===== src/rtl/game_pkg.sv =====
// Shared constants for the square game: FSM encodings, the seconds-counter width
// and the terminal second count.
package game_pkg;

  localparam int SEC_W        = 11;
  localparam int GAME_MAX_SEC = 180;

  typedef enum logic [1:0] {
    ST_IDLE  = 2'b00,
    ST_RUN   = 2'b01,
    ST_PAUSE = 2'b10,
    ST_OVER  = 2'b11
  } game_state_e;

  // Three decimal digits of the elapsed-seconds display.
  typedef struct packed {
    logic [3:0] h;
    logic [3:0] t;
    logic [3:0] o;
  } bcd3_t;

  // Ripple a +1 through the three digits. Ones 9->0 carries into tens,
  // tens 9->0 carries into hundreds.
  function automatic bcd3_t bcd_inc(input bcd3_t b);
    bcd3_t r;
    r = b;
    if (b.o == 4'd9) begin
      r.o = 4'd0;
      if (b.t == 4'd9) begin
        r.t = 4'd0;
        r.h = b.h + 4'd1;
      end else begin
        r.t = b.t + 4'd1;
      end
    end else begin
      r.o = b.o + 4'd1;
    end
    return r;
  endfunction

endpackage


===== src/rtl/tick_sync.sv =====
// Two-flop synchroniser plus rising-edge detector. Turns a slow asynchronous
// square wave into a single-cycle tick in the clk domain. The tick is seen in
// the cycle after the second synchroniser flop goes high, so a consumer that
// registers on the tick updates on the 3rd clk edge after the input rises.
module tick_sync (
  input  logic clk,
  input  logic rst,      // active-low, asynchronous
  input  logic async_in,
  output logic tick
);

  logic s1_q, s1_d;
  logic s2_q, s2_d;
  logic s3_q, s3_d;

  // Shift the input through the synchroniser and the edge-history flop.
  always_comb begin
    s1_d = async_in;
    s2_d = s1_q;
    s3_d = s2_q;
  end

  // Synchroniser and edge-history registers.
  always_ff @(posedge clk or negedge rst) begin
    if (!rst) begin
      s1_q <= 1'b0;
      s2_q <= 1'b0;
      s3_q <= 1'b0;
    end else begin
      s1_q <= s1_d;
      s2_q <= s2_d;
      s3_q <= s3_d;
    end
  end

  // Rising edge only; falling edges never produce a tick.
  assign tick = s2_q & ~s3_q;

endmodule


===== src/rtl/game_timer.sv =====
// Elapsed-game-time counter. Counts whole seconds from the 1 Hz input while
// running, keeps a BCD copy of the count for the 7-seg scanner, and pulses
// time_up in the cycle the terminal count is reached.
module game_timer #(
  parameter int SEC_W   = game_pkg::SEC_W,
  parameter int MAX_SEC = game_pkg::GAME_MAX_SEC
) (
  input  logic             clk,
  input  logic             rst,      // active-low, asynchronous
  input  logic             clk_1hz,
  input  logic             start,
  input  logic             pause,
  input  logic             clear,
  output logic [SEC_W-1:0] sec,
  output logic [3:0]       bcd_h,
  output logic [3:0]       bcd_t,
  output logic [3:0]       bcd_o,
  output logic [1:0]       state,
  output logic             running,
  output logic             time_up
);

  import game_pkg::game_state_e;
  import game_pkg::bcd3_t;
  import game_pkg::bcd_inc;

  localparam logic [SEC_W-1:0] MAX_SEC_V = SEC_W'(MAX_SEC);

  logic tick;

  game_state_e      state_q,   state_d;
  logic [SEC_W-1:0] sec_q,     sec_d;
  bcd3_t            bcd_q,     bcd_d;
  logic             running_q, running_d;
  logic             time_up_q, time_up_d;

  tick_sync u_tick_sync (
    .clk      (clk),
    .rst      (rst),
    .async_in (clk_1hz),
    .tick     (tick)
  );

  // Next-state logic: clear beats pause beats start beats tick. The seconds
  // counter and the digit chain always step together so they never disagree.
  always_comb begin
    state_d   = state_q;
    sec_d     = sec_q;
    bcd_d     = bcd_q;
    time_up_d = 1'b0;
    if (clear) begin
      state_d = game_pkg::ST_IDLE;
      sec_d   = '0;
      bcd_d   = '0;
    end else begin
      unique case (state_q)
        game_pkg::ST_IDLE: begin
          if (start) state_d = game_pkg::ST_RUN;
        end
        game_pkg::ST_RUN: begin
          if (pause) begin
            state_d = game_pkg::ST_PAUSE;           // a coincident tick is dropped
          end else if (tick && (sec_q < MAX_SEC_V)) begin
            sec_d = sec_q + SEC_W'(1);
            bcd_d = bcd_inc(bcd_q);
            if (sec_d == MAX_SEC_V) begin
              state_d   = game_pkg::ST_OVER;
              time_up_d = 1'b1;
            end
          end
        end
        game_pkg::ST_PAUSE: begin
          if (start) state_d = game_pkg::ST_RUN;
        end
        game_pkg::ST_OVER: begin
          // terminal: only clear leaves this state
        end
        default: state_d = game_pkg::ST_IDLE;
      endcase
    end
    running_d = (state_d == game_pkg::ST_RUN);
  end

  // State, count, digits and flag outputs, all registered.
  always_ff @(posedge clk or negedge rst) begin
    if (!rst) begin
      state_q   <= game_pkg::ST_IDLE;
      sec_q     <= '0;
      bcd_q     <= '0;
      running_q <= 1'b0;
      time_up_q <= 1'b0;
    end else begin
      state_q   <= state_d;
      sec_q     <= sec_d;
      bcd_q     <= bcd_d;
      running_q <= running_d;
      time_up_q <= time_up_d;
    end
  end

  assign sec     = sec_q;
  assign bcd_h   = bcd_q.h;
  assign bcd_t   = bcd_q.t;
  assign bcd_o   = bcd_q.o;
  assign state   = state_q;
  assign running = running_q;
  assign time_up = time_up_q;

endmodule


===== config.mk =====
export PLATFORM = ihp-sg13g2
export DESIGN_NAME = game_timer
export DESIGN_NICKNAME = d
export VERILOG_FILES = /design/src/rtl/game_pkg.sv /design/src/rtl/tick_sync.sv /design/src/rtl/game_timer.sv
export SDC_FILE = /design/constraint.sdc
export NUM_CORES = 1
export LEC_CHECK = 0
export ABC_CLOCK_PERIOD_IN_PS = 1800
export BUFFER_PORTS_ARGS = -buffer_cell sg13g2_buf_2
export CAP_MARGIN = 40
export CORE_ASPECT_RATIO = 0.7
export CORE_MARGIN = 22
export CORE_UTILIZATION = 30
export DETAILED_ROUTE_END_ITERATION = 8
export PLACE_DENSITY = 0.56
export SLEW_MARGIN = 20
export SYNTH_ARGS = -nofsm -noshare
export SYNTH_HDL_FRONTEND = slang
export SYNTH_SLANG_ARGS = --single-unit

===== constraint.sdc =====
create_clock -name clk -period 1.8 [get_ports clk]
set_clock_uncertainty 0.1 [all_clocks]
set_input_delay 0.18 -clock clk [delete_from_list [all_inputs] [get_ports clk]]
set_output_delay 0.18 -clock clk [all_outputs]
set_load 0.05 [all_outputs]

==> flow_metrics.env, run 1 <==
export IMPL_synth_area_top_cells="dfrbpq_1 (53%), mux2_1 (5.9%), nor2b_1 (5.6%)"
export IMPL_maxSlewHeadroom=0.845
export IMPL_drv_fanout=0
export IMPL_synth_area_leader_cell="dfrbpq_1"
export IMPL_hpwl_um=4060
export IMPL_die_h_um=124
export IMPL_cp_data_arrival_time_ps=1400
export IMPL_max_stage_delay_ps=200
export IMPL_worst_slew_pin_transition_ps=388
export IMPL_critical_path_class="reg2reg"
export IMPL_nets=217
export IMPL_start_util=0.305
export IMPL_wl_per_cell_um=24.7
export IMPL_drc=0
export IMPL_worstPathCellList="nor3_2 -> nand4_1 -> a21o_1 -> buf_1 -> nor3_1 -> mux2_1"
export IMPL_grt_max_degree=9
export IMPL_finalSetupViolCount=0
export IMPL_final_common_cell="buf_2"
export IMPL_wl_metal3_um=2690
export IMPL_p_leak_nw=375
export IMPL_place_congestion=0.495
export IMPL_grt_use_total=0.0378
export IMPL_start_kind="flip-flop"
export IMPL_rr_startpoint="sec[9]$_DFFE_PN0P_"
export IMPL_die_area_mm2=0.0197
export IMPL_post_cts_resized=0
export IMPL_ys_seq_area_frac=0.532
export IMPL_ys_types=28
export IMPL_clk_pin_slew_worst_paths_ps=40
export IMPL_avgSynthCellArea_um2=17.3
export IMPL_area_growth_pct=17.5
export IMPL_ff2ff_path_depth=6
export IMPL_crit_start="sec[9]$_DFFE_PN0P_"
export IMPL_r2r_end="bcd_h[3]$_DFFE_PN0P_"
export IMPL_irDropWorstVdd_mv=3.69
export IMPL_holdPathStages=3
export IMPL_gr_total_overflow=0
export IMPL_dr_wl_metal4_um=0
export IMPL_n_fill_cell=595
export IMPL_hold_viol=0
export IMPL_syn_num_nets=166
export IMPL_initialDrtViolationCount=42
export IMPL_cts_inserted_buffers=9
export IMPL_ios=33
export IMPL_cp_top_family="simple AND/OR/NAND/NOR gates"
export IMPL_yosys_warnings=1
export IMPL_rsz0062_at_grt="no"
export IMPL_clock_sinks=30
export IMPL_ff2ff_setup_slack_ps=400
export IMPL_syn_inst=160
export IMPL_fin_tns_setup_ps=0
export IMPL_required_ps=1810
export IMPL_dp_slack_ps=370
export IMPL_drt_total_wl_um=5200
export IMPL_antennaDiodeCount=0
export IMPL_grt_pass1_wl_um=8040
export IMPL_yosys_register_bits=30
export IMPL_fin_ws_ps=405
export IMPL_fin_crit_sh=0.775
export IMPL_postCtsHoldBufs=1
export IMPL_cp_slowest_cell="dfrbpq_1"
export IMPL_grt_pass1_vias=1308
export IMPL_wl_metal2_um=2510
export IMPL_cts_path_max_buffers=2
export IMPL_max_freq_mhz=717
export IMPL_tap_cells=0
export IMPL_synth_top_area_frac=0.532
export IMPL_cts_tree="done"
export IMPL_post_cts_repair_setup_buffers=0
export IMPL_first_pass_iters=4
export IMPL_core_area_mm2=0.00907
export IMPL_drive_gt1_frac=0.218
export IMPL_rows=21
export IMPL_insertion_delay_ps=220
export IMPL_via_per_inst=5.80
export IMPL_p_per_area_mw_per_mm2=403
export IMPL_root_buffer="buf_4"
export IMPL_io_buffers=32
export IMPL_cp_max_fo=7
export IMPL_htreeDepth=3
export IMPL_hold_class="in2reg"
export IMPL_hold_end="state[0]$_DFF_PN0_"
export IMPL_worstHoldStart="start"
export IMPL_antenna_found_initial=0
export IMPL_setup_worst_path_end_class="flip-flop"
export IMPL_outcome="complete, no violations"
export IMPL_period_minus_slack_ps=1400
export IMPL_critPathBufInv=1
export IMPL_drtAntennaViolNets=0
export IMPL_slew_violations=0
export IMPL_max_cap_violations=0
export IMPL_whs_ps=78.6
export IMPL_vias=1224
export IMPL_dieWidth_um=159
export IMPL_final_cell_mix="buf_2 (32), dfrbpq_1 (30), nor2b_1 (17)"
export IMPL_syn_cell_area_mm2=0.00276
## cell type report
type / instances / area, um^2 / area share
repair buffers: 47 / 408 / 0.126
clock buffers: 9 / 131 / 0.0402
flip-flops and latches: 30 / 1470 / 0.453
inverters: 9 / 49.0 / 0.0151
clock inverters: 2 / 10.9 / 0.00335
multi-input cells: 114 / 1180 / 0.363
## worst max-delay path by stage
stage / end / slack [ps] / cells after the start
floorplan: sec[3]$_DFFE_PN0P_ / 460 / 7
global placement: bcd_h[3]$_DFFE_PN0P_ / 440 / 6
detailed placement: bcd_h[3]$_DFFE_PN0P_ / 370 / 6
CTS: bcd_h[3]$_DFFE_PN0P_ / 360 / 6
global route: bcd_h[3]$_DFFE_PN0P_ / 260 / 6
finish: bcd_h[3]$_DFFE_PN0P_ / 400 / 6
## layer usage
layer | share of wire | GRT usage | vias up
Metal1 | - | - | 682
Metal2 | 0.48 | 0.0828 | 542
Metal3 | 0.52 | 0.0697 | 0
Metal4 | 0 | 0 | 0
Metal5 | 0 | 0 | -
## worst register-to-register path, stage delays in order, from the launching register on
cell and delay, ps:
dfrbpq_1 200, nor3_2 110, nand4_1 200, a21o_1 180
buf_1 130, nor3_1 160, mux2_1 200
## power breakdown
part            total, W  internal (W)  switching, W
registers       0.000913      0.000908    0.00000500
logic          0.0000540     0.0000172     0.0000367
clock network   0.000342      0.000186      0.000157
## cells by family after synthesis
family	count (synthesis)	share of synthesized area
AO/OA/AOI/OAI	23	0.0788
XOR/XNOR	2	0.0105
multiplexers	9	0.0591
flip-flops	30	0.532
AND/OR/NAND/NOR	80	0.278
buffers and inverters	16	0.0414
## through the flow
stage	total power [W]	instance area, um^2	cells	util
5_1_grt	0.00135	3250	211	0.358
3_5_place_dp	0.000976	3090	199	0.341
6_report	0.00131	3250	211	0.358
3_3_place_gp	0.000976	3090	199	0.341
4_1_cts	0.00133	3250	211	0.358
2_1_floorplan	0.000951	2760	160	-
## cells in the mapped netlist (all sizes together)
cell / count
and4: 2
o21ai: 11
mux2: 9
nand3b: 2
buf: 7
a21oi: 11
inv: 9
or4: 2
nand2: 7
and2: 2
nor2b: 18
nand2b: 2
xnor2: 2
nand4: 11
or3: 2
nor4: 2
a21o: 1
dfrbpq: 30
nor3: 8
nand3: 4
nor2: 17
or2: 1
## state kept, by name, indices dropped and copies added, names as in the netlist
register	cells
u_tick_sync.s2_q	1
time_up	1
u_tick_sync.s1_q	1
bcd_h	4
state	2
bcd_t	4
u_tick_sync.s3_q	1
bcd_o	4
running	1
sec	11
Power figures use the tool's default switching activity.
==> run 2: changes to the inputs <==
--- a/config.mk
+++ b/config.mk
@@ -5,14 +5,15 @@
 export SDC_FILE = /design/constraint.sdc
 export NUM_CORES = 1
 export LEC_CHECK = 0
-export ABC_CLOCK_PERIOD_IN_PS = 1800
+export ABC_AREA = 1
+export ABC_CLOCK_PERIOD_IN_PS = 1100
 export BUFFER_PORTS_ARGS = -buffer_cell sg13g2_buf_2
 export CAP_MARGIN = 40
 export CORE_ASPECT_RATIO = 0.7
 export CORE_MARGIN = 22
 export CORE_UTILIZATION = 30
 export DETAILED_ROUTE_END_ITERATION = 8
-export PLACE_DENSITY = 0.56
+export PLACE_DENSITY = 0.58
 export SLEW_MARGIN = 20
 export SYNTH_ARGS = -nofsm -noshare
 export SYNTH_HDL_FRONTEND = slang
==> constraint.sdc (replaced) <==
create_clock -name clk -period 1.1 [get_ports clk]
set_clock_uncertainty 0.1 [all_clocks]
set_input_delay 0.11 -clock clk [delete_from_list [all_inputs] [get_ports clk]]
set_output_delay 0.11 -clock clk [all_outputs]
set_load 0.05 [all_outputs]
==> flow_metrics.env, run 2 <==
export IMPL_grt_max_degree=9
export IMPL_rows=20
export IMPL_rsz0062_at_grt="yes"
export IMPL_die_area_mm2=0.0193
export IMPL_outcome="finished, violations left"
export IMPL_avgSynthCellArea_um2=15.6
export IMPL_cp_max_fo=3
export IMPL_via_per_inst=4.98
export IMPL_setup_worst_path_end_class="flip-flop"
export IMPL_tap_cells=0
export IMPL_maxSlewHeadroom=0.908
export IMPL_ys_types=22
export IMPL_die_h_um=123
export IMPL_cts_tree="done"
export IMPL_drc=0
export IMPL_slew_violations=0
export IMPL_p_total_w=0.00253
export IMPL_p_leak_nw=308
export IMPL_period_minus_slack_ps=1230
export IMPL_cts_path_max_buffers=2
export IMPL_finalSetupViolCount=24
export IMPL_ios=33
export IMPL_clock_sinks=30
export IMPL_syn_num_nets=178
export IMPL_hold_class="in2async"
export IMPL_layoutNonFillerInstCount=288
export IMPL_cts_inserted_buffers=9
export IMPL_wl_per_cell_um=20.4
export IMPL_drtAntennaViolNets=0
export IMPL_start_util=0.315
export IMPL_nets=290
export IMPL_fin_tns_setup_ps=-2000
export IMPL_hold_viol=0
export IMPL_vias=1435
export IMPL_insertion_delay_ps=220
export IMPL_drive_gt1_frac=0.351
export IMPL_dieWidth_um=157
export IMPL_core_area_mm2=0.00853
export IMPL_area_growth_pct=45.6
export IMPL_syn_cell_area_mm2=0.00268
export IMPL_synth_top_area_frac=0.548
export IMPL_critical_path_class="reg2reg"
export IMPL_required_ps=1110
export IMPL_utilization=0.458
export IMPL_max_cap_violations=0
export IMPL_yosys_warnings=1
export IMPL_final_cell_mix="buf_1 (60), buf_2 (40), inv_1 (20), nand2_1 (20), dfrbpq_1 (19)"
export IMPL_antenna_found_initial=0
export IMPL_antennaDiodeCount=0
export IMPL_first_pass_iters=4
export IMPL_htreeDepth=3
export IMPL_fin_crit_sh=1.12
export IMPL_gr_total_overflow=0
export IMPL_dp_cells=256
export IMPL_initialDrtViolationCount=35
export IMPL_synth_most_common_cell="dfrbpq_1"
export IMPL_grt_pass1_wl_um=8990
export IMPL_io_buffers=32
export IMPL_fin_ws_ps=-133
export IMPL_place_congestion=0.495
export IMPL_synth_common_cells="dfrbpq_1 (30), nand2_1 (28), inv_1 (22), o21ai_1 (17), nand3_1 (13)"
export IMPL_grt_pass1_vias=1499
export IMPL_synthFlopType="dfrbpq_1"
export IMPL_violations="negative setup slack"
export IMPL_grt_use_total=0.0430
export IMPL_syn_inst=172
export IMPL_start_kind="flip-flop"
export IMPL_synth_area_top_cells="dfrbpq_1 (55%), nand2_1 (7.6%), o21ai_1 (5.7%)"
export IMPL_ys_seq_area_frac=0.548
export IMPL_cp_data_arrival_time_ps=1240
export IMPL_final_area_mm2=0.00391
export IMPL_root_buffer="buf_4"
export IMPL_dpl_instance_area_mm2=0.00344
export IMPL_p_per_area_mw_per_mm2=647
export IMPL_irDropWorstVdd_mv=6.36
export IMPL_worst_slew_pin_transition_ps=230
export IMPL_yosys_register_bits=30
export IMPL_hpwl_um=4460
export IMPL_max_freq_mhz=811
export IMPL_final_common_cell="buf_1"
export IMPL_synth_area_leader_cell="dfrbpq_1"
export IMPL_drt_total_wl_um=5870
export IMPL_ff2ff_setup_slack_ps=-130
export IMPL_clk_pin_slew_worst_paths_ps=40
export IMPL_drv_fanout=0
export IMPL_largest_reg_flops=11
==> run 2: worst max-delay path, stage by stage (launching register included) <==
cell and delay (ps):
dfrbpq_2 190, nand3_1 120, nor2_2 100, nand3_1 150
xnor2_1 160, nor2_2 80, nand3_1 70, nand2_1 50
and2_1 80
==> run 2: worst paths after layout <==
| path | startpoint | end | depth (start not counted) |
|---|---|---|---|
| hold reg to reg | u_tick_sync.s2_q$_DFF_PN0_ | u_tick_sync.s3_q$_DFF_PN0_ | 0 |
| setup / recovery | sec[0]$_DFFE_PN0P_ | state[1]$_DFF_PN0_ | 8 |
| min in group clk | start | running$_DFF_PN0_ | 4 |
| max in group asynchronous | rst | running$_DFF_PN0_ | 2 |
| hold / removal | rst | sec[9]$_DFFE_PN0P_ | 1 |
| setup reg to reg | sec[0]$_DFFE_PN0P_ | state[1]$_DFF_PN0_ | 8 |
==> run 2: report_power, final <==
part | internal [W] | total (W) | switching [W]
clock | 0.000344 | 0.000614 | 0.000269
combinational | 0.000111 | 0.000318 | 0.000207
sequential | 0.00156 | 0.00160 | 0.0000408
==> run 2: cell type report <==
cell class | instances | area (um^2)
Timing Repair Buffer | 102 | 916
Multi-Input combinational cell | 116 | 1160
Clock inverter | 2 | 10.9
Clock buffer | 13 | 160
Sequential cell | 30 | 1490
Inverter | 25 | 174
Fill cell | 528 | 4620
==> run 2: layer usage <==
layer | wire length, um | GRT usage
Metal4 | 51 | 0
Metal5 | 0 | 0
Metal3 | 2730 | 0.0754
Metal2 | 3090 | 0.0988
==> run 2: stage by stage <==
stage	hold slack [ps]	setup slack (ps)
after global placement	95.4	-95.4
after global routing	4.37	-232
after detailed placement	95.2	-133
final	16.7	-133
after floorplan	42.2	-149
after CTS	13.0	-105
==> run 2: kinds of logic (layout without fill, tap and decap cells) <==
family	Yosys count	count (layout)	synth area share
buf+inv	26	142	0.0561
compound gates	26	26	0.0892
flops	30	30	0.548
simple gates	86	86	0.285
xor+xnor	4	4	0.0216
==> run 2: timing repair <==
item	in CTS	in global routing
setup endpoints to repair	24	24
setup buffers	12	6
hold endpoints to repair	1	0
gates resized for setup	17	10
pin swaps	5	8
hold buffers	1	0
==> run 3: changes to the inputs <==
--- a/config.mk
+++ b/config.mk
@@ -13,7 +13,7 @@
 export CORE_MARGIN = 22
 export CORE_UTILIZATION = 30
 export DETAILED_ROUTE_END_ITERATION = 8
-export PLACE_DENSITY = 0.58
+export PLACE_DENSITY = 0.52
 export SLEW_MARGIN = 20
 export SYNTH_ARGS = -nofsm -noshare
 export SYNTH_HDL_FRONTEND = slang
==> flow_metrics.env, run 3 (synthesis results as in run 2) <==
export IMPL_ios=33
export IMPL_setup_worst_path_end_class="flip-flop"
export IMPL_drive_gt1_frac=0.332
export IMPL_slew_violations=0
export IMPL_whs_ps=16.9
export IMPL_grt_pass1_vias=1596
export IMPL_io_buffers=32
export IMPL_clock_sinks=30
export IMPL_critPathBufInv=3
export IMPL_rsz0062_at_grt="yes"
export IMPL_violations="negative setup slack"
export IMPL_cp_slowest_cell="dfrbpq_2"
export IMPL_clk_pin_slew_worst_paths_ps=40
export IMPL_initialDrtViolationCount=59
export IMPL_core_area_mm2=0.00853
export IMPL_drv_fanout=0
export IMPL_wl_per_cell_um=21.1
export IMPL_cp_max_fo=8
export IMPL_drtAntennaViolNets=0
export IMPL_via_per_inst=5.06
export IMPL_period_minus_slack_ps=1290
export IMPL_grt_use_total=0.0451
export IMPL_required_ps=1090
export IMPL_drc=0
export IMPL_hold_class="in2async"
export IMPL_max_stage_delay_ps=190
export IMPL_fin_ws_ps=-191
export IMPL_cp_data_arrival_time_ps=1290
export IMPL_critical_path_class="reg2reg"
export IMPL_worst_slew_pin_transition_ps=200
export IMPL_irDropWorstVdd_mv=4.99
export IMPL_die_h_um=123
export IMPL_cts_tree="done"
export IMPL_place_congestion=0.493
export IMPL_maxSlewHeadroom=0.920
export IMPL_cp_top_family="simple AND/OR/NAND/NOR gates"
export IMPL_tap_cells=0
export IMPL_worstPathCellList="inv_2 -> nand2_2 -> nor4_2 -> nor2b_2 -> nand2_2 -> nand2_2 -> nand2_2 -> inv_4 -> nand2_2 -> buf_8 -> o21ai_1"
export IMPL_cts_path_max_buffers=2
export IMPL_dpl_instance_area_mm2=0.00341
export IMPL_p_leak_nw=302
export IMPL_p_per_area_mw_per_mm2=649
export IMPL_final_common_cell="buf_1"
export IMPL_nets=294
export IMPL_grt_pass1_wl_um=9570
export IMPL_multi_input_area_mm2=0.00114
export IMPL_fin_crit_sh=1.17
export IMPL_antenna_found_initial=0
export IMPL_grt_max_degree=9
export IMPL_insertion_delay_ps=230
export IMPL_vias=1477
export IMPL_finalSetupViolCount=24
export IMPL_gr_total_overflow=0
export IMPL_start_util=0.315
export IMPL_htreeDepth=3
export IMPL_final_cell_mix="buf_1 (63), buf_2 (39), nand2_1 (23)"
export IMPL_n_fill_cell=559
export IMPL_antennaDiodeCount=0
export IMPL_area_growth_pct=47.2
export IMPL_outcome="finished, violations left"
export IMPL_p_total_w=0.00257
export IMPL_max_cap_violations=0
export IMPL_drt_total_wl_um=6180
export IMPL_dieWidth_um=157
export IMPL_cts_inserted_buffers=9
export IMPL_hold_viol=0
export IMPL_hpwl_um=4390
export IMPL_start_kind="flip-flop"
export IMPL_first_pass_iters=4
export IMPL_cpMostUsedCell="nand2_2"
export IMPL_register_area_mm2=0.00149
export IMPL_root_buffer="buf_4"
export IMPL_max_freq_mhz=774
export IMPL_die_area_mm2=0.0193
export IMPL_final_area_mm2=0.00395
export IMPL_largest_reg_flops=11
export IMPL_rows=20
## run 3: cell types whose count changed in the layout (fill, tap and decap cells not counted), moves of 2 or more
cell / delta
inv_4: -2
nand2_1: +3
a21oi_1: -2
nand2_2: -3
buf_8: +3
nor3_1: +2
nor3_2: -2
buf_1: +3
a21oi_2: +2
## run 3: repair_timing
| action | in CTS | in global routing |
|---|---|---|
| pin swaps | 5 | 9 |
| hold endpoints to repair | 1 | 0 |
| endpoints found under the setup margin | 24 | 24 |
| setup buffers | 20 | 9 |
| gates resized for setup | 2 | 25 |
| hold buffers | 1 | 0 |
## run 3: final cells by class
type,instances,area share
Sequential cell,30,0.377
Timing Repair Buffer,106,0.249
Clock buffer,13,0.0404
Clock inverter,2,0.00276
Multi-Input combinational cell,116,0.288
Inverter,25,0.0418
## run 3: final timing paths
path | from | to | slack [ps] | depth (start not counted)
min | rst | bcd_o[2]$_DFFE_PN0P_ | 20 | 1
max | sec[8]$_DFFE_PN0P_ | bcd_h[3]$_DFFE_PN0P_ | -190 | 11
min reg2reg | u_tick_sync.s1_q$_DFF_PN0_ | u_tick_sync.s2_q$_DFF_PN0_ | 90 | 0
max in group asynchronous | rst | sec[0]$_DFFE_PN0P_ | 660 | 2
min in group clk | pause | running$_DFF_PN0_ | 30 | 4
max reg2reg | sec[8]$_DFFE_PN0P_ | bcd_h[3]$_DFFE_PN0P_ | -190 | 11
## run 3: per-stage QoR
| step | util | setup WS [ps] | TNS [ps] | cells |
|---|---|---|---|---|
| global placement | 0.400 | -159 | -2590 | 251 |
| detailed placement | 0.400 | -149 | -2810 | 251 |
| CTS | 0.443 | -138 | -2430 | 287 |
| global route | 0.463 | -280 | -5250 | 292 |
| floorplan | - | -149 | -1420 | 172 |
| finish | 0.463 | -191 | -3090 | 292 |
## run 3: power breakdown
| group | switching (W) | total [W] | internal (W) |
|---|---|---|---|
| registers | 0.0000479 | 0.00160 | 0.00156 |
| logic | 0.000214 | 0.000335 | 0.000121 |
| clock network | 0.000282 | 0.000627 | 0.000345 |
## run 3: routing by layer
metal   up-vias  GRT usage  wire length, um  part of all wire
Metal5        -          0                0                 0
Metal1      821          -                -                 -
Metal4        0    0.00350              144             0.023
Metal2      643      0.102             3180              0.51
Metal3       13     0.0776             2860              0.46
